<file path="config.mk">
export PLATFORM = ihp-sg13g2
export DESIGN_NAME = frame_scheduler
export DESIGN_NICKNAME = d
export VERILOG_FILES = /design/src/rtl/frame_scheduler.sv
export SDC_FILE = /design/constraint.sdc
export NUM_CORES = 1
export LEC_CHECK = 0
export ABC_AREA = 1
export BUFFER_PORTS_ARGS = -buffer_cell sg13g2_buf_2
export CAP_MARGIN = 0
export CORE_ASPECT_RATIO = 0.7
export CORE_MARGIN = 20
export CORE_UTILIZATION = 50
export CTS_BUF_LIST = sg13g2_buf_2 sg13g2_buf_4 sg13g2_buf_8
export DETAILED_ROUTE_END_ITERATION = 7
export PLACE_DENSITY = 0.78
export SETUP_SLACK_MARGIN = 0.3
export SLEW_MARGIN = 25
export SYNTH_ARGS = -nofsm -noshare
export SYNTH_HDL_FRONTEND = slang
export SYNTH_SLANG_ARGS = --single-unit
export TNS_END_PERCENT = 1
</file>
<file path="constraint.sdc">
create_clock -name i_clk -period 1.5 [get_ports i_clk]
set_input_delay 0.075 -clock i_clk [delete_from_list [all_inputs] [get_ports i_clk]]
set_output_delay 0.075 -clock i_clk [all_outputs]
set_load 0.01 [all_outputs]
</file>
<file path="src/rtl/frame_scheduler.sv">
// Sender-side frame pacing: walks ROWS x COLS byte slots, strobes payload reads,
// stalls only on payload columns when the client FIFO runs dry.
module frame_scheduler #(
  parameter int ROWS        = 4,
  parameter int COLS        = 1041,
  parameter int OH_COLS     = 16,
  parameter int LVL_W       = 12,
  parameter int FILL_THRESH = 1024,
  localparam int ROW_W      = $clog2(ROWS),
  localparam int COL_W      = $clog2(COLS)
) (
  input  logic             i_clk,
  input  logic             i_rst_n,
  input  logic             i_en,
  input  logic             i_arq_en_cfg,
  input  logic             i_fifo_empty,
  input  logic [LVL_W-1:0] i_fifo_level,
  output logic             o_pyld_rd,
  output logic [ROW_W-1:0] o_row_cnt,
  output logic [COL_W-1:0] o_col_cnt,
  output logic             o_arq_en,
  output logic             o_frame_start,
  output logic             o_busy,
  output logic [15:0]      o_underrun_cnt
);

  // state | meaning
  // IDLE  | parked on a payload slot, waiting for enable and FIFO fill
  // RUN   | walking frame slots; stalls in place on payload underrun
  typedef enum logic {IDLE, RUN} state_t;

  localparam logic [COL_W-1:0] LAST_COL = COL_W'(COLS - 1);
  localparam logic [COL_W-1:0] PARK_COL = COL_W'(OH_COLS);
  localparam logic [ROW_W-1:0] LAST_ROW = ROW_W'(ROWS - 1);
  localparam logic [LVL_W-1:0] THRESH   = LVL_W'(FILL_THRESH);

  state_t           state;
  logic [ROW_W-1:0] r;
  logic [COL_W-1:0] c;
  logic             pyld_slot;
  logic             stall;
  logic             last_col;
  logic             frame_end;

  assign pyld_slot = (c >= PARK_COL) && (c < LAST_COL);
  assign stall     = (state == RUN) && pyld_slot && i_fifo_empty;
  assign last_col  = (c == LAST_COL);
  assign frame_end = last_col && (r == LAST_ROW);
  // FIFO returns data one cycle later, lining up with the registered position
  assign o_pyld_rd = (state == RUN) && pyld_slot && !i_fifo_empty;

  always_ff @(posedge i_clk or negedge i_rst_n) begin
    if (!i_rst_n) begin
      state          <= IDLE;
      r              <= '0;
      c              <= '0;
      o_row_cnt      <= '0;
      o_col_cnt      <= PARK_COL;
      o_arq_en       <= 1'b0;
      o_frame_start  <= 1'b0;
      o_busy         <= 1'b0;
      o_underrun_cnt <= '0;
    end else begin
      o_frame_start <= 1'b0;
      o_row_cnt     <= '0;
      o_col_cnt     <= PARK_COL;
      case (state)
        IDLE: begin
          if (i_en && (i_fifo_level >= THRESH)) begin
            state    <= RUN;
            o_busy   <= 1'b1;
            r        <= '0;
            c        <= '0;
            o_arq_en <= i_arq_en_cfg;
          end
        end
        RUN: begin
          o_row_cnt     <= r;
          o_col_cnt     <= c;
          // column 0 is overhead and can never be a stall repeat
          o_frame_start <= (r == '0) && (c == '0);
          if (stall) begin
            if (o_underrun_cnt != 16'hFFFF)
              o_underrun_cnt <= o_underrun_cnt + 16'd1;
          end else if (frame_end) begin
            r <= '0;
            c <= '0;
            if (i_en) begin
              o_arq_en <= i_arq_en_cfg;
            end else begin
              state  <= IDLE;
              o_busy <= 1'b0;
            end
          end else if (last_col) begin
            c <= '0;
            r <= r + 1'b1;
          end else begin
            c <= c + 1'b1;
          end
        end
        default: state <= IDLE;
      endcase
    end
  end

endmodule

</file>
Word-level counts from Yosys, hierarchy flattened
Index checks and enable logic that the tools add are counted.

Equal/unequal tests: 9. $add $sub $neg: 3. Bitwise gates (word level): 1. Reductions and logical operators: 15. Mux-type cells: 28. Magnitude comparators: 3.

Operators with widths (number): 2-to-1 mux 11 bit (5); one-hot mux 11 bit (2 select lines) (1); adder 16 x 1 -> 16 bit (second input constant) (1); != test 16 bit (second input constant) (1); 2-to-1 mux 1 bit (13); >= comparator 12 x 11 -> 1 bit (second input constant) (1); adder 11 x 1 -> 11 bit (second input constant) (1); equality test 11 bit (second input constant) (1); >= comparator 11 x 5 -> 1 bit (second input constant) (1); logical NOT 11 bit (1); < comparator 11 bit (second input constant) (1); 2-to-1 mux 2 bit (5); != test 2 bit (second input constant) (4); AND reduction 4 bit (2); logical AND 1 bit (7); one-hot mux 1 bit (2 select lines) (3); AND reduction 3 bit (2); one-hot mux 2 bit (2 select lines) (1); != test 3 x 1 -> 1 bit (second input constant) (1); adder 2 x 1 -> 2 bit (second input constant) (1); equality test 2 bit (second input constant) (1); logical NOT 2 bit (1); != test 2 x 1 -> 1 bit (second input constant) (1); AND reduction 2 bit (1); 2 further kinds (2).

Logic and storage cells: 68. Input bits: 17. Bits in registers: 46. Output and inout bits: 33.

Logic depth before layout (Yosys ltp)
Gate-level depths: netlist of the first run.

Word-level depth: 6. Depth in mapped cells: 12.

Worst setup path after synthesis of the first run
OpenSTA, ideal clock, no wires.

Kind: register to register. From: register o_underrun_cnt[0]. To: register o_underrun_cnt[4]. Stages on the path, launching flop included: 12. Arrival: 1.559 ns. Clock period less this slack: 1.677 ns. Path slack: -0.177 ns. Path buffers: 1. Required time: 1.381 ns. Library setup time: 0.119 ns. Path through: dfrbpq_1 nand2_2 nor3_2 nand4_1 nor3_2 nand3_1 nor3_2 nand3_1 nand2_2 buf_8 nand2_2 nand2_2.

Cells in the longest elaborated chain, start to end: 2. Elaborated cells on any way between the ends: 3. Those cells by class: add/sub: 1; eq/ne: 1; reduce/logical: 1.

Ends and longest elaborated chain: start, declared (line 24) `output logic [15:0] o_underrun_cnt`; start signal, assigned (line 84) `o_underrun_cnt <= o_underrun_cnt + 16'd1;`; parallel branches: the longest is 2 deep, another holds adder 16 x 1 -> 16 bit.

Several ways; the timed one is not identified. A chain may end at the register's enable or synchronous reset.

Worst setup path in the final report of the first run
From: register o_underrun_cnt[1]. To: register o_underrun_cnt[8].

The elaborated chain is that of the path after synthesis.

==> impl.org, run 1 <==
** Status
- Run status :: finished, final reports clean

** Global routing
- Global-route wire length before repair :: 11,660 um
- In the global route stage, overall resource usage came out at 0.06068.
- Pin count of the biggest net entering global routing :: 9
- The initial antenna violation count came to 0.
- Sum of overflow across all layers after global routing :: 0
- The number of global-route vias before repair was 1,894.

** Drt
- Average wire per standard cell :: 20.55 um
- Detail Route Antenna Nets :: 0
- After detailed routing, the number of vias per cell comes to 5.305.
- Number of vias after detailed routing :: 1,825
- # DRC :: 0
- The detailed router finished its first iteration with 98 violations.
- Wires add up to 7069 um.
- The pre-antenna-repair detailed-routing pass consisted of 4 iterations.

** Yosys
- Largest family of logic cells by synthesized area :: simple AND/OR/NAND/NOR gates
- Of the total synthesized cell area, the portion taken by XOR and XNOR cells is 0.03560.
- Share of synthesized area occupied by flip-flops and latches :: 0.5527
- The complex-gate fraction of the synthesized area was 0.05162.
- The share of synthesized area in the top cell type comes to 0.5527.
- Measured against the total synthesized area, the mux share comes to 0.004450.
- Synthesized instance count :: 258
- Area leader, netlist :: dfrbpq_1
- Simple-gate area share of the yosys netlist :: 0.2817
- Top FF cell, synth :: dfrbpq_1
- Syn avg cell area :: 15.80 sq um
- After synthesis, the most frequently instantiated cells are 46 x dfrbpq_1, 43 x inv_1, 40 x nand2_1.
- For this run, the number of Yosys warnings is 1.
- In this run the cell area of the synthesized design comes to 0.004077 sq mm.
- Number of distinct library cell variants in the gate-level netlist after synthesis :: 22
- The most common cell in the synthesized netlist is dfrbpq_1.
- Yosys reg bits :: 46
- Area contributors post-synth :: dfrbpq_1 55%, nand2_1 7.1%, nand2_2 5.9%, inv_1 5.7%, nand3_1 4.9%
- Syn Nets :: 275

** Die
- Pin placement for this block handled 50 I/O pins.
- The design received a total of 0 well taps at floorplan.
- Standard cell core area :: 0.007722 sq mm
- Effective utilization at floorplan :: 0.5280
- The floorplan step defined a die boundary enclosing 0.01709 sq mm.
- The floorplan has 19 rows.
- Die Ht :: 115.6 um
- From left edge to right edge, the die measures 147.9 um.

** Timing
- The number of failing hold endpoints at the final stage is 0.
- Setup repair after global routing missed its margin :: true
- The clock arrives with 0.006350 ns of skew.
- Setup-violating endpoint count in the final report :: 0
- Slew at the pin closest to its max-slew limit :: 0.2212 ns
- Number of max-fanout violations in the final report :: 0
- Number of pins with negative max-slew slack in the final report :: 0
- The clock period could shrink to 1.490 ns.
- Timing would allow up to 671.1 MHz.
- Max_slew headroom :: 0.9118
- Hold timing on the final database bottoms out at a slack of 0.04213 ns.
- After routing, the total negative slack on setup checks comes to 0 ns.
- Of the available clock period, the critical path in the final layout requires 0.9934.

** Worst setup path
- The worst register-to-register path has a depth of 11.
- Required time of the critical path :: 1.62 ns
- The largest single stage delay on the critical path is 0.19 ns.
- Worst reg2reg path endpoint :: o_underrun_cnt[8]
- Dominant delay contributor by cell family on the critical path :: simple AND/OR/NAND/NOR gates
- STA puts the critical path data arrival time at 1.61 ns.
- Of all nets on the critical path, the largest fanout is 8.
- Slack of the worst reg-to-reg path :: 0.01 ns
- Critical path capture point type :: flip-flop
- STA classifies the critical path startpoint as a flip-flop.
- The startpoint identified for the worst register-to-register timing path is o_underrun_cnt[1].
- The setup path with the least slack is of type flip-flop to flip-flop.
- For this design, the slowest cell found on the critical path is dfrbpq_2.
- Count of buffering cells on the critical path with inverters included :: 2
- Worst path cell trace :: nand2_2 -> nor3_2 -> nand4_1 -> nor3_2 -> nand3_1 -> nor3_2 -> nand3_1 -> buf_4 -> buf_8 -> nand3_1 -> nand2_2

** Clock network
- Number of sinks on the clock net :: 46
- Root buffer selected by CTS :: buf_4
- Max Buffers Root-to-Sink :: 2
- Htree depth :: 3
- Clock insertion delay at the later pin of the skew report :: 0.23 ns
- TritonCTS created 9 clock buffers.
- TritonCTS clock tree :: built
- Worst-path clk slew :: 0.05 ns

** Hold path
- Classification of the worst-slack hold path :: input port to async pin

** Layout
- Area added between synthesis and finish :: 22.61%
- Of the cells placed in the final design, the portion with a size suffix greater than 1 is 0.3198.
- At the end of the flow, the number of nets in the layout was 361.
- The finished layout holds 344 standard cells, fillers aside.
- For this run, the share of the core covered by cells in the final layout is 0.6473.
- Antenna cells :: 0

** Run
- Across the run, the number of max-cap violations was 0.

** Pwr
- The worst-case IR drop observed on VDD is 9.452 mV.
- Dividing total power by cell area gives a power density of 693.8 mW/mm^2.
- Leakage power :: 199.0 nW

** Placed design
- PortBufs :: 39
- Dpl cells :: 332
- The HPWL after detailed placement is 5529 um.
- Final weighted congestion in routability-driven placement :: 0.5023
[layout by cell type, fill, tap and decap left out, types with 3 or more instances in the layout]
cell / Yosys / routed
o21ai_1: 14 / 14
dfrbpq_2: 0 / 5
nand3_1: 22 / 22
nor2b_1: 6 / 6
buf_4: 1 / 11
nor3_1: 5 / 5
a21oi_1: 8 / 8
nor2_2: 0 / 10
inv_1: 43 / 42
nor2_1: 20 / 10
xnor2_1: 7 / 7
buf_2: 0 / 41
buf_8: 1 / 4
nand2_2: 22 / 31
inv_2: 0 / 3
nand2_1: 40 / 31
nand3b_1: 4 / 4
xor2_1: 3 / 3
dfrbpq_1: 46 / 41
nor3_2: 3 / 3
buf_1: 4 / 34
[sequential cells by signal, summed over array words and instances, names as in the netlist]
register        count
o_arq_en            1
r                   2
state               1
o_frame_start       1
o_row_cnt           2
o_col_cnt          11
o_busy              1
o_underrun_cnt     16
c                  11
[power by group]
part	total, mW	switching (mW)	internal [mW]
Sequential	2.15	0.110	2.04
Combinational	0.834	0.454	0.380
Clock	0.484	0.260	0.224
[area by class of cell]
type | count | area [sq um]
fillers | 399 | 2723
clock buffers | 9 | 130.6
multi-input cells | 163 | 1613
flip-flops and latches | 46 | 2263
inverters | 43 | 239.5
repair buffers | 81 | 742.1
clock inverters | 2 | 10.89
[how the worst max path moves through the flow]
| stage | from | end | slack, ns | depth (start not counted) |
|---|---|---|---|---|
| finish | o_underrun_cnt[1] | o_underrun_cnt[8] | 0.01 | 11 |
| global route | o_underrun_cnt[1] | o_underrun_cnt[6] | -0.14 | 11 |
| detailed placement | o_underrun_cnt[1] | o_underrun_cnt[14] | -0.03 | 10 |
| global placement | c[6] | o_underrun_cnt[14] | 0.04 | 10 |
| CTS | o_underrun_cnt[1] | o_underrun_cnt[8] | -0.03 | 11 |
| floorplan | o_underrun_cnt[0] | o_underrun_cnt[4] | -0.18 | 11 |
[per-stage QoR]
step	cell area [sq um]	total power [mW]	setup slack, ns
after floorplan	4077	2.583	-0.1772
after global placement	4728	2.910	0.04145
after detailed placement	4728	2.932	-0.02591
after CTS	4961	3.462	-0.03230
after global routing	4999	3.649	-0.1433
final	4999	3.468	0.009907
[metal layers]
layer   global-route usage  routed length (um)
Metal3             0.09851                3130
Metal5                   0                   3
Metal2              0.1499                3800
Metal4                   0                 134
[cells by family after synthesis]
family / after synthesis
simple gates: 129
xor+xnor: 10
mux: 1
flops: 46
compound gates: 23
buf+inv: 49
[what timing repair did]
action                     CTS  global route
setup endpoints to repair   32            32
gates resized for setup     17            13
setup buffers                1             0
pin swaps                    9             8
hold buffers                 0             0
Note: power is estimated with default switching activity, not from simulation.
==> run 2, diff against run 1 <==
--- a/config.mk
+++ b/config.mk
@@ -14,7 +14,7 @@
 export CTS_BUF_LIST = sg13g2_buf_2 sg13g2_buf_4 sg13g2_buf_8
 export DETAILED_ROUTE_END_ITERATION = 7
 export PLACE_DENSITY = 0.78
-export SETUP_SLACK_MARGIN = 0.3
+export SETUP_SLACK_MARGIN = 0.05
 export SLEW_MARGIN = 25
 export SYNTH_ARGS = -nofsm -noshare
 export SYNTH_HDL_FRONTEND = slang
==> run 2 against run 1 <==
Effect of this change: largest power group unchanged; highest routed layer unchanged; critical path depth unchanged; utilization decreased by 0.82 points; clock power decreased by 1%.
==> impl.org, run 2 (synthesis results as in run 1) <==
** Timing
- Number of max-fanout violations in the final report :: 0 (unchanged)
- The timing-limited maximum frequency came to 671.5 MHz (about the same).
- The worst relative slew slack is 0.8779 (-0.03392).
- The max-slew violation count is 0 (unchanged).
- Clock skew :: 0.005041 ns (-0.001308 ns)
- The clock period minus worst slack is 1.489 ns (-0.0009497 ns).
- Setup repair after global routing missed its margin :: true
- Final hold violations :: 0 (unchanged)
- Final cycle utilization of the critical path :: 0.9928 (about the same)
- The worst-margin pin slew came to 0.3063 ns (+0.08505 ns).
- Setup-violating endpoint count in the final report :: 0 (unchanged)

** Drt
- Number of search-and-repair iterations in the first detailed-routing pass :: 4 (unchanged)
- Routed via count divided by cell count :: 5.323 (+0.33%)
- The routed length per placed instance is 20.32 um (-1.1%).
- Detail Route Antenna Nets :: 0 (unchanged)
- The vias after detailed routing is 1,831 (+0.33%).
- Wire length after detailed routing :: 6989 um (-1.1%)
- # DRC :: 0 (unchanged)
- The first-iteration detailed-routing DRC count was 114 (+16%).

** Layout
- Most used cells in the layout excluding fill and tap cells :: 44 x dfrbpq_1, 42 x inv_1, 41 x buf_2
- The number of nets in the layout is 361 (unchanged).
- Leaving out fill and tap cells, the most frequent cell in the layout is dfrbpq_1.
- Antenna cells :: 0 (unchanged)
- Area added between synthesis and finish :: 21.05%
- The flip-flop count of the largest register after layout came to 16 (unchanged).
- Share of final-layout standard cells stronger than drive strength 1 :: 0.2703 (-0.04942)
- Biggest registers after layout :: o_underrun_cnt x16, c x11, o_col_cnt x11
- The post-layout instance area came to 0.004935 sq mm (-1.3%).
- More flip-flops sit in one register than any other, and that register is o_underrun_cnt.

** Worst setup path
- STA classifies the critical path startpoint as a flip-flop.
- Number of cells traversed by the worst register-to-register path :: 11 (unchanged)
- The instance count on the critical path is 11 (unchanged).
- Largest fanout on the critical path :: 8 (unchanged)
- The worst register-to-register path begins at o_underrun_cnt[1].
- In this run the critical register-to-register path is captured at o_underrun_cnt[8].
- Required time of the critical path :: 1.62 ns (about the same)
- Max incr delay on CP :: 0.19 ns (about the same)
- Dominant delay contributor by cell family on the critical path :: simple AND/OR/NAND/NOR gates
- Walking the worst path, the cells encountered are nand2_2 -> nor3_2 -> nand4_1 -> nor3_2 -> nand3_1 -> nor3_2 -> nand3_1 -> buf_4 -> buf_8 -> nand3_1 -> nand2_2.
- STA classifies the critical path endpoint as a flip-flop.
- The buffer and inverter count on the worst path came to 2 (unchanged).
- Tracing the worst setup path back leads to its startpoint at o_underrun_cnt[1].
- Slowest library cell on the worst path :: dfrbpq_2
- Slack of the worst reg-to-reg path :: 0.01 ns (about the same)
- Termination of the worst setup path :: o_underrun_cnt[8]
- Type of the setup path with the least slack :: flip-flop to flip-flop
- The arrival time reported for the critical path endpoint is 1.61 ns (about the same).

** Die
- Number of placed I/O pins :: 50 (unchanged)
- Width of the chip :: 147.9 um (unchanged)
- The total number of placement rows came to 19 (unchanged).
- Standard cell core area :: 0.007722 sq mm (unchanged)
- The number of tap cells added at floorplan is 0 (unchanged).
- The full die area was 0.01709 sq mm (unchanged).
- The die outline height was 115.6 um (unchanged).
- The initial core utilization is 0.5280 (unchanged).

** Clock network
- The number of hold-repair buffers added at the cts stage is 0 (unchanged).
- Max Buffers Root-to-Sink :: 2 (unchanged)
- TritonCTS clock tree :: built
- Root buffer selected by CTS :: buf_4
- Worst-path clk slew :: 0.05 ns (about the same)
- The clock latency on the worst-skew pair was 0.23 ns (about the same).
- Htree depth :: 3 (unchanged)
- The total CTS buffers came to 9 (unchanged).
- The total clock sinks is 46 (unchanged).

** Global routing
- Sum of overflow across all layers after global routing :: 0 (unchanged)
- The number of global-route vias before repair came to 1,886 (-0.42%).
- Global-route wire length before repair :: 11,470 um (-1.6%)
- Antenna violations before repair :: 0 (unchanged)
- The pin count of the biggest net entering global routing is 9 (unchanged).
- The global-route usage over all layers came to 0.05969 (-0.0009929).

** Pwr
- The final total power is 3.424 mW (-1.3%).
- Largest voltage drop on the vdd net :: 9.230 mV (-2.3%)
- Areal power density over the cells :: 693.8 mW/mm^2 (about the same)
- Leakage power :: 200.8 nW (+0.91%)

** Placed design
- Placed wire-length estimate :: 5529 um (unchanged)
- The last weighted congestion value of the routability-driven placer was 0.5023 (unchanged).
- The number of port buffers was 39 (unchanged).
- The placed standard-cell area is 0.004728 sq mm (unchanged).

** Status
- The flow ran to the end, and the final reports show no timing, DRC or antenna violations.

** Hold path
- Classification of the worst-slack hold path :: input port to async pin

** Run
- Max_cap viols :: 0 (unchanged)
-- run 2: through the flow --
step                      worst slack (ns)  TNS [ns]  hold WS (ns)  std cells  utilization
after floorplan                    -0.1772    -2.045        0.1720        258            -
after CTS                         -0.03231   -0.2224       0.02691        344       0.6346
final                              0.01086         0       0.04516        344       0.6391
after global routing               -0.1461    -2.072       0.01370        344       0.6391
after detailed placement          -0.02591   -0.1130        0.2781        332       0.6123
after global placement             0.04145         0        0.2682        332       0.6123
-- run 2: layer usage --
metal | track usage | vias up | routed length (um)
Metal4 | 0 | 8 | 141
Metal2 | 0.1456 | 768 | 3689
Metal5 | 0 | - | 44
Metal1 | - | 1021 | -
Metal3 | 0.09831 | 34 | 3113
-- run 2: timing repair --
item                                   in CTS  in global routing
setup endpoints to repair                  16                 30
pin swaps                                   4                  1
resized for setup                           3                 10
setup buffers                               1                  0
endpoints found under the hold margin       0                  0
-- run 2: worst reg2reg max path, stage by stage, from the launching register on --
cell and delay (ns):
dfrbpq_2 0.19, nand2_2 0.06, nor3_2 0.09, nand4_1 0.17, nor3_2 0.11, nand3_1 0.14, nor3_2 0.12, nand3_1 0.16
buf_4 0.13, buf_8 0.09, nand3_1 0.05, nand2_2 0.05
-- run 2: power by group --
group / total, mW / internal (mW) / switching [mW]
Clock: 0.479 / 0.224 / 0.254
Sequential: 2.14 / 2.04 / 0.105
Combinational: 0.805 / 0.370 / 0.436
-- run 2: cell type report --
type | count | area [sq um]
clock buffers | 9 | 130.6
clock inverters | 2 | 10.89
fillers | 408 | 2787
inverters | 43 | 239.5
multi-input cells | 163 | 1555
flip-flops and latches | 46 | 2257
repair buffers | 81 | 742.1
-- run 2: worst min-delay path by stage --
stage / from / end / slack [ns]
finish: i_rst_n / c[1] / 0.05
floorplan: i_rst_n / c[0] / 0.17
global route: i_arq_en_cfg / o_arq_en / 0.01
CTS: i_rst_n / c[1] / 0.03
global placement: i_rst_n / c[1] / 0.27
detailed placement: i_rst_n / c[1] / 0.28
==> run 3, diff against run 2 <==
--- a/config.mk
+++ b/config.mk
@@ -10,10 +10,9 @@
 export CAP_MARGIN = 0
 export CORE_ASPECT_RATIO = 0.7
 export CORE_MARGIN = 20
-export CORE_UTILIZATION = 50
+export CORE_UTILIZATION = 30
 export CTS_BUF_LIST = sg13g2_buf_2 sg13g2_buf_4 sg13g2_buf_8
 export DETAILED_ROUTE_END_ITERATION = 7
-export PLACE_DENSITY = 0.78
 export SETUP_SLACK_MARGIN = 0.05
 export SLEW_MARGIN = 25
 export SYNTH_ARGS = -nofsm -noshare
==> run 3 against run 2 <==
Effect of this change: routed wire length is 4.4% higher; global-route usage is 1.9 points lower; final area is 2.4% higher; worst hold slack better by 0.048 ns; setup slack better by 0.030 ns; power is 10% higher; sequential share of layout area is 1.1 points lower; non-clock buffer count is 4 higher; critical endpoint is now o_underrun_cnt[2].
==> impl.org, run 3 (synthesis results as in run 1) <==
** Worst setup path
- STA classifies the critical path endpoint as a flip-flop.
- Launch point of the worst path :: o_underrun_cnt[1]
- Slack of the worst reg-to-reg path :: 0.04 ns (+0.03 ns)
- The delay contributed by the slowest stage of the critical path came to 0.19 ns (about the same).
- Termination of the worst setup path :: o_underrun_cnt[2]
- Slowest library cell on the worst path :: dfrbpq_2
- STA classifies the critical path startpoint as a flip-flop.
- Largest fanout on the critical path :: 8 (unchanged)
- Number of cells traversed by the worst register-to-register path :: 13 (+2)
- The critical path goes through nand2_2 -> nor3_2 -> nand4_1 -> nor3_2 -> nand3_1 -> buf_4 -> nor3_2 -> nand3_1 -> buf_4 -> nand2_2 -> buf_2 -> nand2_1 -> nand2_1.
- The startpoint identified for the worst register-to-register timing path is o_underrun_cnt[1].
- Worst reg2reg path endpoint :: o_underrun_cnt[2]
- Signal arrival time at the worst endpoint :: 1.51 ns (-0.10 ns)
- The data required time of the critical path came to 1.55 ns (-0.07 ns).
- Type of the setup path with the least slack :: flip-flop to flip-flop
- Counting stages on the worst path, the most repeated cell is nor3_2.

** Global routing
- GRT Total Usage :: 0.04069 (-0.01899)
- The global-route wire length before repair was 11,360 um (-0.94%).
- Antenna violations before repair :: 0 (unchanged)
- Vias in the first global route :: 1,939 (+2.8%)
- The pin count of the biggest net entering global routing was 9 (unchanged).
- Sum of overflow across all layers after global routing :: 0 (unchanged)

** Drt
- Routed via count divided by cell count :: 5.282 (-0.77%)
- Routed Metal4 length :: 21 um (-85%)
- Average wire per standard cell :: 20.96 um (+3.2%)
- Number of design-rule violations left by the first detailed-router iteration :: 132 (+16%)
- Wire length the detailed router placed on Metal2 :: 3361 um (-8.9%)
- The post-detailed-route DRC marker count came to 0 (unchanged).
- Wire length after detailed routing :: 7294 um (+4.4%)
- Routed length on Metal3 :: 3911 um (+26%)
- The post-route antenna net violation count was 0 (unchanged).
- Number of search-and-repair iterations in the first detailed-routing pass :: 4 (unchanged)
- The vias after detailed routing came to 1,838 (+0.38%).

** Clock network
- The total clock sinks was 46 (unchanged).
- The post-CTS clock slew at the launch and capture registers of the worst setup and hold paths was 0.03 ns (-0.02 ns).
- Number of clock buffers inserted by TritonCTS :: 9 (unchanged)
- The number of hold-repair buffers added at the cts stage is 0 (unchanged).
- The deepest clock path buffer count was 2 (unchanged).
- Clock insertion delay at the later pin of the skew report :: 0.17 ns (-0.06 ns)
- TritonCTS built the clock tree.
- The CTS H-tree depth came to 3 (unchanged).
- Clock tree synthesis selected as its root buffer the cell buf_8.

** Die
- The top-level port count was 50 (unchanged).
- The area of the placeable core was 0.01311 sq mm (+70%).
- The chip width is 179.3 um (+21%).
- The initial core utilization was 0.3110 (-0.2170).
- Std cell rows :: 25 (+6)
- The full die area came to 0.02466 sq mm (+44%).
- Tapcell count :: 0 (unchanged)
- Die Ht :: 137.5 um (+19%)

** Timing
- The number of failing hold endpoints at the final stage is 0 (unchanged).
- Max_slew headroom :: 0.9034 (+0.02556)
- The max-slew violation count was 0 (unchanged).
- The post-route clock period utilization came to 0.9725 (-0.02026).
- Setup repair after global routing missed its margin :: true
- The setup skew after layout is 0.004186 ns (-0.0008555 ns).
- Time the worst path needs with I/O delays and setup :: 1.459 ns (-0.03040 ns)
- The number of max-fanout violations in the final report was 0 (unchanged).
- Setup-violating endpoint count in the final report :: 0 (unchanged)
- Slew at the pin closest to its max-slew limit :: 0.2422 ns (-0.06408 ns)
- Highest clock rate :: 685.5 MHz (+2.1%)

** Layout
- Antenna cells :: 0 (unchanged)
- The flip-flop count of the largest register after layout was 16 (unchanged).
- The number of nets in the layout is 365 (+1.1%).
- Largest register by flop count :: o_underrun_cnt
- The area taken by flip-flops and latches is 0.002257 sq mm (unchanged).
- The largest registers in the layout are o_underrun_cnt x16, c x11, o_col_cnt x11.
- Area of the multi-input gates :: 0.001580 sq mm (+1.6%)
- Leaving out fill and tap cells, the most frequent cell in the layout is buf_2.
- Share of final-layout standard cells stronger than drive strength 1 :: 0.2902 (+0.01988)
- Area added between synthesis and finish :: 23.94%
- The filler cell count is 834 (+100%).
- The post-layout instance area is 0.005053 sq mm (+2.4%).
- The final cell count without fillers was 348 (+1.2%).
- The library cells used most frequently in the layout, excluding fill and tap cells, are 45 x buf_2, 44 x dfrbpq_1, 42 x inv_1.

** Pwr
- The power density over the cells is 745.1 mW/mm^2 (+7.4%).
- The maximum resistive drop on vdd was 15.87 mV (+72%).
- Leakage power :: 530.7 nW (+160%)

** Placed design
- The post-DP HPWL is 5801 um (+4.9%).
- The total placed cells including tap cells came to 336 (+1.2%).
- Final weighted congestion in routability-driven placement :: 0.4957 (-1.3%)
- The placed standard-cell area was 0.004752 sq mm (+0.50%).
- PortBufs :: 39 (unchanged)

** Hold path
- In this run the most critical hold path is launched from i_arq_en_cfg.
- Classification of the worst-slack hold path :: input port to flip-flop

** Status
- Run status :: finished, final reports clean

** Run
- Max_cap viols :: 0 (unchanged)
## run 3: cell count changes in the layout (fill, tap and decap cells not counted), sizes merged
cell  delta
buf      +4
## run 3: metal layers
layer / part of all wire / up-vias / global-route usage
Metal1: - / 1027 / -
Metal2: 0.46 / 801 / 0.07876
Metal3: 0.54 / 10 / 0.08294
Metal4: 0.0029 / 0 / 0
Metal5: 0 / - / 0
## run 3: how the worst min path moves through the flow
stage	to	slack [ns]	cells after the start
after floorplan	c[0]	0.17	0
after global placement	o_arq_en	0.27	2
after detailed placement	o_col_cnt[8]	0.27	2
after CTS	o_arq_en	0.08	2
after global routing	o_arq_en	0.09	2
final	o_arq_en	0.09	2
## run 3: report_power, final
group	internal, mW	switching [mW]	total (mW)
clock network	0.445	0.311	0.757
logic	0.390	0.475	0.865
registers	2.04	0.102	2.14
## run 3: final cells by class
class	instances	share of cell area
clock buffers	9	0.04201
clock inverters	2	0.002154
inverters	43	0.04740
multi-input cells	163	0.3127
flip-flops and latches	46	0.4467
repair buffers	85	0.1490
## run 3: critical path: cells and delay by family, from the launching register on
kind	cells	cell delay (ns)
AND/OR/NAND/NOR	10	0.83
buffers and inverters	3	0.32
flip-flops	1	0.19
## run 3: what timing repair did
item | in CTS | in global routing
resized for setup | 1 | 18
pin swaps | 0 | 3
endpoints found under the setup margin | 12 | 28
setup buffers | 0 | 1
## run 3: per-stage QoR
step | TNS, ns | total power [mW] | hold WS [ns] | util | worst slack (ns)
global placement | 0 | 2.970 | 0.2677 | 0.3625 | 0.03634
detailed placement | 0 | 2.987 | 0.2741 | 0.3625 | 0.02604
global route | -0.4989 | 3.937 | 0.08650 | 0.3855 | -0.06103
CTS | 0 | 3.756 | 0.08406 | 0.3803 | 0.01990
finish | 0 | 3.765 | 0.09329 | 0.3855 | 0.04125
floorplan | -2.045 | 2.583 | 0.1720 | - | -0.1772
